<file path="src/rtl/lane_delay_pipe.sv">
// Multi-lane programmable delay line: every lane is retimed by a shared depth of 1..MAX_DEPTH cycles,
// with stall, flush and an automatic clear whenever the effective depth changes.
module lane_delay_pipe #(
   parameter int WIDTH     = 8,
   parameter int LANES     = 4,
   parameter int MAX_DEPTH = 6,
   parameter int DW        = $clog2(MAX_DEPTH + 1)
) (
   input  logic                     clk,
   input  logic                     reset,
   input  logic                     en,
   input  logic                     flush,
   input  logic [DW-1:0]            depth,
   input  logic [LANES-1:0]         valid_in,
   input  logic [LANES*WIDTH-1:0]   data_in,
   output logic [LANES-1:0]         valid_out,
   output logic [LANES*WIDTH-1:0]   data_out,
   output logic                     depth_err
);

   logic [LANES-1:0]       vld_stg  [MAX_DEPTH];
   logic [LANES*WIDTH-1:0] data_stg [MAX_DEPTH];
   logic [DW-1:0]          depth_q;
   logic [DW-1:0]          eff;
   logic                   out_of_range;
   logic [LANES*WIDTH-1:0] din_masked;

   // Invalid entries always carry zero data so stale values never leak to the output.
   always_comb begin
      din_masked = '0;
      for (int i = 0; i < LANES; i++) begin
         if (valid_in[i]) din_masked[i*WIDTH +: WIDTH] = data_in[i*WIDTH +: WIDTH];
      end
   end

   always_comb begin
      out_of_range = (depth == '0) || (int'(depth) > MAX_DEPTH);
      if (depth == '0)                   eff = DW'(1);
      else if (int'(depth) > MAX_DEPTH)  eff = DW'(MAX_DEPTH);
      else                               eff = depth;
   end

   // Stage registers: a depth change clears in-flight words exactly like flush.
   always_ff @(posedge clk) begin
      if (!reset) begin
         for (int k = 0; k < MAX_DEPTH; k++) begin
            vld_stg[k]  <= '0;
            data_stg[k] <= '0;
         end
         depth_q   <= DW'(1);
         depth_err <= 1'b0;
      end else begin
         depth_err <= out_of_range;
         if (flush || (eff != depth_q)) begin
            depth_q <= eff;
            for (int k = 0; k < MAX_DEPTH; k++) begin
               vld_stg[k]  <= '0;
               data_stg[k] <= '0;
            end
         end else if (en) begin
            vld_stg[0]  <= valid_in;
            data_stg[0] <= din_masked;
            for (int k = 1; k < MAX_DEPTH; k++) begin
               vld_stg[k]  <= vld_stg[k-1];
               data_stg[k] <= data_stg[k-1];
            end
         end
      end
   end

   // Output tap: pure register mux selected by the latched depth.
   always_comb begin
      valid_out = '0;
      data_out  = '0;
      for (int k = 0; k < MAX_DEPTH; k++) begin
         if (int'(depth_q) == k + 1) begin
            valid_out = vld_stg[k];
            data_out  = data_stg[k];
         end
      end
   end

endmodule

</file>
<file path="config.mk">
export PLATFORM = asap7
export DESIGN_NAME = lane_delay_pipe
export DESIGN_NICKNAME = d
export VERILOG_FILES = /design/src/rtl/lane_delay_pipe.sv
export SDC_FILE = /design/constraint.sdc
export NUM_CORES = 1
export LEC_CHECK = 0
export BUFFER_PORTS_ARGS = -buffer_cell BUFx3_ASAP7_75t_R
export CORE_AREA = 2 2 14.1 26.3
export CORNER = BC
export CTS_CLUSTER_DIAMETER = 30
export DETAILED_ROUTE_END_ITERATION = 8
export DIE_AREA = 0 0 16.1 28.3
export PLACE_DENSITY = 0.79
export REMOVE_ABC_BUFFERS = 1
export SETUP_SLACK_MARGIN = 30.0
export SYNTH_ARGS = -nofsm -noshare
export SYNTH_HDL_FRONTEND = slang
export SYNTH_SLANG_ARGS = --single-unit
</file>
<file path="constraint.sdc">
# times in ps, capacitances in fF
create_clock -name clk -period 270 [get_ports clk]
set_input_delay 54 -clock clk [delete_from_list [all_inputs] [get_ports clk]]
set_output_delay 54 -clock clk [all_outputs]
set_load 5 [all_outputs]
</file>
# After elaboration in Yosys (flattened, before gate mapping)
# Memory sizes are Yosys's and may differ from the RTL's.
# Cells that the tools add are included.
# word_totals
register_bits	4
ramBits	216
out_inout_bits	37
elab_cells	89
mem_count	2
# mem_list
name	depth	width	rd	rd_ports_with_merged_regs	write_ports	line	source
data_stg	6	32	6	0	6	22	logic [LANES*WIDTH-1:0] data_stg [MAX_DEPTH];
vld_stg	6	4	6	0	6	21	logic [LANES-1:0] vld_stg [MAX_DEPTH];
# classes
n_lt_le_gt_ge	1
n_eq_ne	7
mux	50
n_bitwise	24
reduce_logical	3
# op_table
operator	count
$mux W32	18
$mux W4	18
$mux W8	4
$or A1 B1 Y1	24
$eq A3 B3 Y1 const B	4
$mux W1	8
$eq A3 B2 Y1 const B	2
$mux W3	2
$gt A3 B3 Y1 const B	1
$logic_not A3 Y1	1
$ne A3 B3 Y1	1
$logic_or A1 B1 Y1	2

# Logic depth before layout (Yosys ltp)
# Gate-level depths: netlist of the first run.
# logic_depth
ltp_word	10
depth_mapped	6
ltp_nobuf	4

# Worst setup path before layout of the first run
# No wires, ideal clock.
# synth_path
path_type	register -> output
from	register depth_q[0]
to	output data_out[17]
arrival_time_ps	170.5
required_time_ps	216.0
path_slack_ps	45.5
stages_incl_launch_ff	7
n_path_buf	2
cell_sequence	DFFHQNx1 -> INVx1 -> OR3x1 -> BUFx3 -> BUFx2 -> OAI22x1 -> OR3x1
# synth_between
elab_chain_len	7
word_cells_on_any_way	12
# synth_lines
element	line	source
start, declared	23	logic [DW-1:0] depth_q;
start signal, assigned	50	depth_q <= DW'(1);
start signal, assigned	55	depth_q <= eff;
$eq A3 B2 Y1	76	if (int'(depth_q) == k + 1) begin
$mux W32 (5 in series)	76	
$mux W32 *	76	
end, declared	17	output logic [LANES*WIDTH-1:0] data_out,
# Every way passes the cells marked *; elsewhere a longest branch is shown, timed or not.

# Final worst setup path of the first run
# layout_path
from	register depth_q[0]
to	output data_out[1]
# The elaborated chain is that of the path after synthesis.

==> metrics.csv, run 1 <==
metric,value,unit
Slew HR,0.5133,
Skew-Pair Late Insertion Delay,62,ps
"top cells by area, synth","DFFHQNx1 41%, AND3x1 13%, OAI21x1 12%, OAI22x1 10%, OR2x2 9.3%",
Peak VDD IR,5755,µV
initial DRC count,318,
post-placement cell count,1348,
ANT cells,0,
Final Critical Period,291.9,ps
Critical Path Start Type,flip-flop,
Slew @ Worst Pin,155.7,ps
H-tree depth,1,
"Slew Viols, Final",0,
R2R cell count,5,
"Arr. time, crit path",238,ps
DR WL/cell,2.322,µm
TNS Setup,-571.3,ps
TritonCTS Sinks,220,
Simple-Gate Fraction of Synth Area,0.2663,
Pre-antenna DRT Iters,4,
cell area after synthesis,157.7,µm²
top_reg_cell synth,DFFHQNx1,
PD cells,13750,nW/µm²
RSZ-0062 raised after global routing,yes,
worst hold slack,9.843,ps
most frequent cells after synthesis,"226 x AND3x1, 220 x DFFHQNx1, 167 x OAI21x1, 167 x OR2x2, 108 x OAI22x1",
Place WS,35.74,ps
leakage power,117.7,nW
Layout area overhead,10.05,%
Yosys cell types,22,
internal power,1.774,mW
largest family of logic cells by synthesized area,simple AND/OR/NAND/NOR gates,
class of the tightest hold or removal check,input pin to flip-flop,
Non-Filler Instances,1381,
Nets,1240,
ys async rst share,0,
WP data required,216,ps
Synth area leader,DFFHQNx1,
post-synthesis compound-gate area fraction,0.2554,
PnR worst setup slack,-21.93,ps
Initial Util,0.5451,
gr usage total,0.08083,
CTS Buf Count,12,
gr ovfl total,0,
Die W,16.10,µm
share of layout cells above drive strength 1,0.3026,
YS warnings,3,
max_cap viols,0,
NetSw,612.1,µW
Clock Path Buffers,3,
top cell type's share of synthesized area,0.4067,
area of placed instances,166.1,µm²
Vias,10690,
Port Buffers,79,
Filler cells,1475,
"Avg Cell Area, Syn",0.1346,µm²
Comb power frac,0.107,
register bit count reported by yosys,220,
crit-path max FO,18,
DRT antenna net count,0,
total core area,289.4,µm²
# DRC,0,
Die ar.,455.6,µm²
final worst path period share,1.081,
switching portion of total power,0.2565,
largest net degree at the start of global routing,79,
failing checks,setup timing,
global-route wire length before repair,4976,µm
Final Cell Area,173.6,µm²
Root Driver,BUFx8,
Die Ht,28.30,µm
CTS tree,built,
cells after synthesis,1172,
RD Place Congestion,0.5544,
Rows,89,
XOR/XNOR share of the synthesized area,0.003235,
DR vias/cell,7.741,
Clk pwr share,0.377,
Flop pwr share,0.515,
Setup crit end kind,primary output,
hold depth,2,
status,"finished, violations left",
endpoints failing setup,36,
most frequent cell after synthesis,AND3x1,
final wirelength,3207,µm
Post-DP HPWL,1958,µm
area share of fa/ha/maj cells after synthesis,0.0008319,
Fin. Hold Viols,0,
vias in the first global route,9946,
post-synthesis sequential area ratio,0.4067,
maximum clock rate,3.425,GHz
critical path class,flip-flop to primary output,
# IOs,80,
Clock Skews,6.719,ps
"Reg clk slew, reported paths",16,ps
[through the flow]
| step | util | power (mW) |
|---|---|---|
| detailed placement | 0.5741 | 1.515 |
| global route | 0.5998 | 2.426 |
| finish | 0.5998 | 2.387 |
| CTS | 0.5971 | 2.390 |
| global placement | 0.5741 | 1.515 |
| floorplan | - | 1.395 |
[layout make-up]
class,instances,area (µm²),area share
Sequential cell,220,64.18,0.3698
Clock inverter,3,0.3062,0.001764
Inverter,21,1.006,0.005796
Timing Repair Buffer,133,15.43,0.08887
Tap cell,178,5.190,0.02990
Multi-Input combinational cell,809,83.03,0.4784
Clock buffer,17,4.432,0.02554
[metal layers]
metal / wire, µm / up-vias / global-route usage
M6: 0 / 0 / 0
M4: 291 / 54 / 0.01383
M1: - / 4153 / -
M3: 1727 / 562 / 0.1801
M5: 66 / 0 / 0.01465
M2: 1121 / 5922 / 0.1787
M7: 0 / - / 0
[flip-flops by register name (all words and copies together), names as in the netlist]
name and cells:
depth_err 1, data_stg 192, depth_q 3, vld_stg 24
[worst max-delay path, cell delays in order, from the launching register on]
cell,delay (ps)
DFFHQNx1,42
BUFx3,18
OR3x2,31
BUFx16f,20
OAI22x1,17
OR3x1,15
BUFx3,16
[what timing repair did]
item                                    CTS  global route
hold buffers                              1             0
endpoints found under the hold margin     1             0
endpoints found under the setup margin   36            36
pin swaps                                 3            12
setup buffers                             6             0
gates cloned                              2             4
resized for setup                        33            11
[cells in the final DEF (no fill, tap or decap)]
cell type and count:
INVx1 18, NOR2x1 36, BUFx12f 3, BUFx4 1
INVx3 1, BUFx2 3, AND3x1 226, XNOR2x2 1
OA211x2 23, INVx5 1, BUFx4f 1, INVx2 2
BUFx6f 18, BUFx16f 12, BUFx12 1, OR3x2 6
INVx6 2, BUFx3 99, BUFx24 4, OAI21x1 167
OR3x1 37, BUFx10 4, MAJx2 1, AO21x1 26
XOR2x1 2, OA21x2 1, BUFx8 4, AND2x2 6
OAI22x1 108, OR2x2 167, DFFHQNx1 218, NAND2x1 1
AND4x2 1, DFFHQNx2 2
[worst paths after layout]
check,startpoint,endpoint,slack (ps)
worst min-delay path,depth[2],depth_q[2]$_SDFFE_PN0P_,10
worst max-delay path,depth_q[0]$_SDFFE_PN1P_,data_out[1],-22
worst max register to register,depth_q[2]$_SDFFE_PN0P_,data_stg[0][105]$_SDFFCE_PN0P_,57
worst min register to register,data_stg[0][117]$_SDFFCE_PN0P_,data_stg[0][149]$_SDFFCE_PN0P_,44
[power groups by stage]
stage               logic [mW]  registers [mW]  clock network, mW
floorplan                0.121            1.27                  0
global placement         0.240            1.27                  0
detailed placement       0.240            1.27                  0
CTS                      0.253            1.23              0.905
global route             0.265            1.23              0.932
finish                   0.256            1.23              0.901
[cell families (layout without fill, tap and decap cells)]
| logic type | count (synthesis) | count (layout) |
|---|---|---|
| compound gates | 325 | 325 |
| xor+xnor | 3 | 3 |
| fa+ha+maj | 1 | 1 |
| buf+inv | 143 | 174 |
| flops | 220 | 220 |
| simple gates | 480 | 480 |
No activity file was read; power rests on OpenSTA's default activity.
==> run 2: changes to the inputs <==
Settings changed: REMOVE_ABC_BUFFERS 1 to not set.
==> run 2 against run 1 <==
The run still ends with setup timing unresolved. Final cell count fell by 0.51%. Non-clock buffer count down 5. Die area stayed put. Register-to-register slack worse by 5 ps. Via count is 0.31% lower. Utilization is 0.60 points lower. Critical path depth unchanged. Clock skew down 0.73 ps. Clock power decreased by 2.3%. Sequential power is essentially flat.
==> metrics.csv, run 2 (synthesis gave the netlist of run 1 again) <==
metric,value,unit,change
Non-Filler Instances,1374,,-0.51%
WL M3,1721,µm,-0.35%
area of placed instances,164.9,µm²,-0.76%
PD cells,13680,nW/µm²,-0.47%
class of the tightest hold or removal check,input pin to flip-flop,,
"most common cell after layout, fill and taps aside",AND3x1,,
Synth Net Count,1215,,
"Slew Viols, Final",0,,unchanged
Die W,16.10,µm,unchanged
Worst path slowest cell,DFFHQNx2,,
status,"finished, violations left",,
RSZ-0062 raised after global routing,yes,,
Initial Util,0.5451,,unchanged
total core area,289.4,µm²,unchanged
Place WS,33.64,ps,-2.099 ps
share of layout cells above drive strength 1,0.2985,,-0.004082
TritonCTS Sinks,220,,unchanged
Root Driver,BUFx8,,
buffers and inverters on the worst path,3,,unchanged
post-placement cell count,1348,,unchanged
ANT cells,0,,unchanged
max reg flops,192,,unchanged
final worst path period share,1.077,,-0.004507
Peak VDD IR,5828,µV,+1.3%
gr usage total,0.08372,,+0.002882
Die Ht,28.30,µm,unchanged
gr ovfl total,0,,unchanged
RD Place Congestion,0.5585,,+0.74%
Slew HR,0.6759,,+0.1625
H-tree depth,1,,unchanged
"leading cell types in the layout, fill and taps excluded","226 x AND3x1, 218 x DFFHQNx1, 167 x OR2x2, 167 x OAI21x1, 108 x OAI22x1",,
final wirelength,3227,µm,+0.62%
critical path class,flip-flop to primary output,,
max layer used,M5,,
PnR worst setup slack,-20.72,ps,+1.217 ps
Reg with most FFs,data_stg,,
"slowest stage delay, CP",50,ps,+8 ps
Layout area overhead,8.939,%,
Setup crit end kind,primary output,,
endpoints failing setup,36,,unchanged
DR WL/cell,2.349,µm,+1.1%
crit-path max FO,15,,-3
Vias,10660,,-0.31%
cell family with most CP delay,simple AND/OR/NAND/NOR gates,,
# DRC,0,,unchanged
worst hold slack,11.03,ps,+1.191 ps
Port Buffers,79,,unchanged
CTS Buf Count,12,,unchanged
Slew @ Worst Pin,103.7,ps,-52.01 ps
"Arr. time, crit path",237,ps,about the same
vias in the first global route,9867,,-0.79%
Final Cell Area,171.8,µm²,-1.0%
# IOs,80,,unchanged
DR vias/cell,7.757,,+0.20%
"Reg clk slew, reported paths",15,ps,about the same
Final Critical Period,290.7,ps,-1.217 ps
max_cap viols,0,,unchanged
top flop regs,"data_stg (192), vld_stg (24), depth_q (3)",,
initial DRC count,288,,-9.4%
total power,2.351,mW,-1.5%
maximum clock rate,3.440,GHz,+0.42%
worst path cell trace,INVx2 -> OR3x2 -> BUFx12f -> OAI22x1 -> OR3x1 -> BUFx3,,
Nets,1235,,-0.40%
leakage power,115.2,nW,-2.1%
DRT antenna net count,0,,unchanged
routed wl M4,321,µm,+10%
Post-DP HPWL,2129,µm,+8.7%
Clock Path Buffers,3,,unchanged
Critical Path Start Type,flip-flop,,
Die ar.,455.6,µm²,unchanged
M2 WL,1128,µm,+0.62%
Fin. Hold Viols,0,,unchanged
largest net degree at the start of global routing,85,,+7.6%
Clock Skews,5.990,ps,-0.7288 ps
failing checks,setup timing,,
Rows,89,,unchanged
global-route wire length before repair,5120,µm,+2.9%
CTS tree,built,,
Skew-Pair Late Insertion Delay,61,ps,about the same
Pre-antenna DRT Iters,6,,+2
WP data required,216,ps,about the same
## run 2: changes by cell type in the layout (fill, tap and decap cells not counted), sizes merged
cell     previous run  this run
BUF               150       144
CKINVDC             0         1
INV                24        22
## run 2: stage by stage
step	setup TNS [ps]	util
floorplan	0	-
global placement	0	0.5698
detailed placement	0	0.5698
CTS	-446.3	0.5922
global route	-807.9	0.5938
finish	-584.3	0.5938
## run 2: timing repair
action                                 CTS  global route
pin swaps                                7             9
endpoints found under the hold margin    1             0
setup buffers                            3             0
gates cloned                             3             1
hold buffers                             1             0
resized for setup                       36             6
setup endpoints to repair               36            36
## run 2: per-layer routing
| metal | GRT usage | vias to the layer above |
|---|---|---|
| M3 | 0.1824 | 529 |
| M2 | 0.1848 | 5945 |
| M5 | 0.01561 | 0 |
| M1 | - | 4140 |
| M6 | 0 | 0 |
| M7 | 0 | - |
| M4 | 0.01980 | 44 |
## run 2: cell type report
type                            instances  area (µm²)
Inverter                               21       1.006
Multi-Input combinational cell        809       83.03
Timing Repair Buffer                  128       13.71
Clock inverter                          2      0.3937
Clock buffer                           16       4.316
Tap cell                              178       5.190
Fill cell                            1506       117.5
Sequential cell                       220       64.18
## run 2: final timing paths
kind / start / to / slack, ps / cells after the start
max reg2reg: depth_q[2]$_SDFFE_PN0P_ / data_stg[0][12]$_SDFFCE_PN0P_ / 52 / 5
min reg2reg: data_stg[0][63]$_SDFFCE_PN0P_ / data_stg[0][95]$_SDFFCE_PN0P_ / 44 / 2
min: depth[2] / depth_q[2]$_SDFFE_PN0P_ / 11 / 2
max: depth_q[2]$_SDFFE_PN0P_ / data_out[28] / -21 / 6
## run 2: report_power, final
group          switching [mW]  leakage, nW  total, mW  internal, mW
logic                   0.171         74.4      0.240        0.0686
registers             0.00273         36.4       1.23          1.23
clock network           0.426         4.45      0.880         0.454
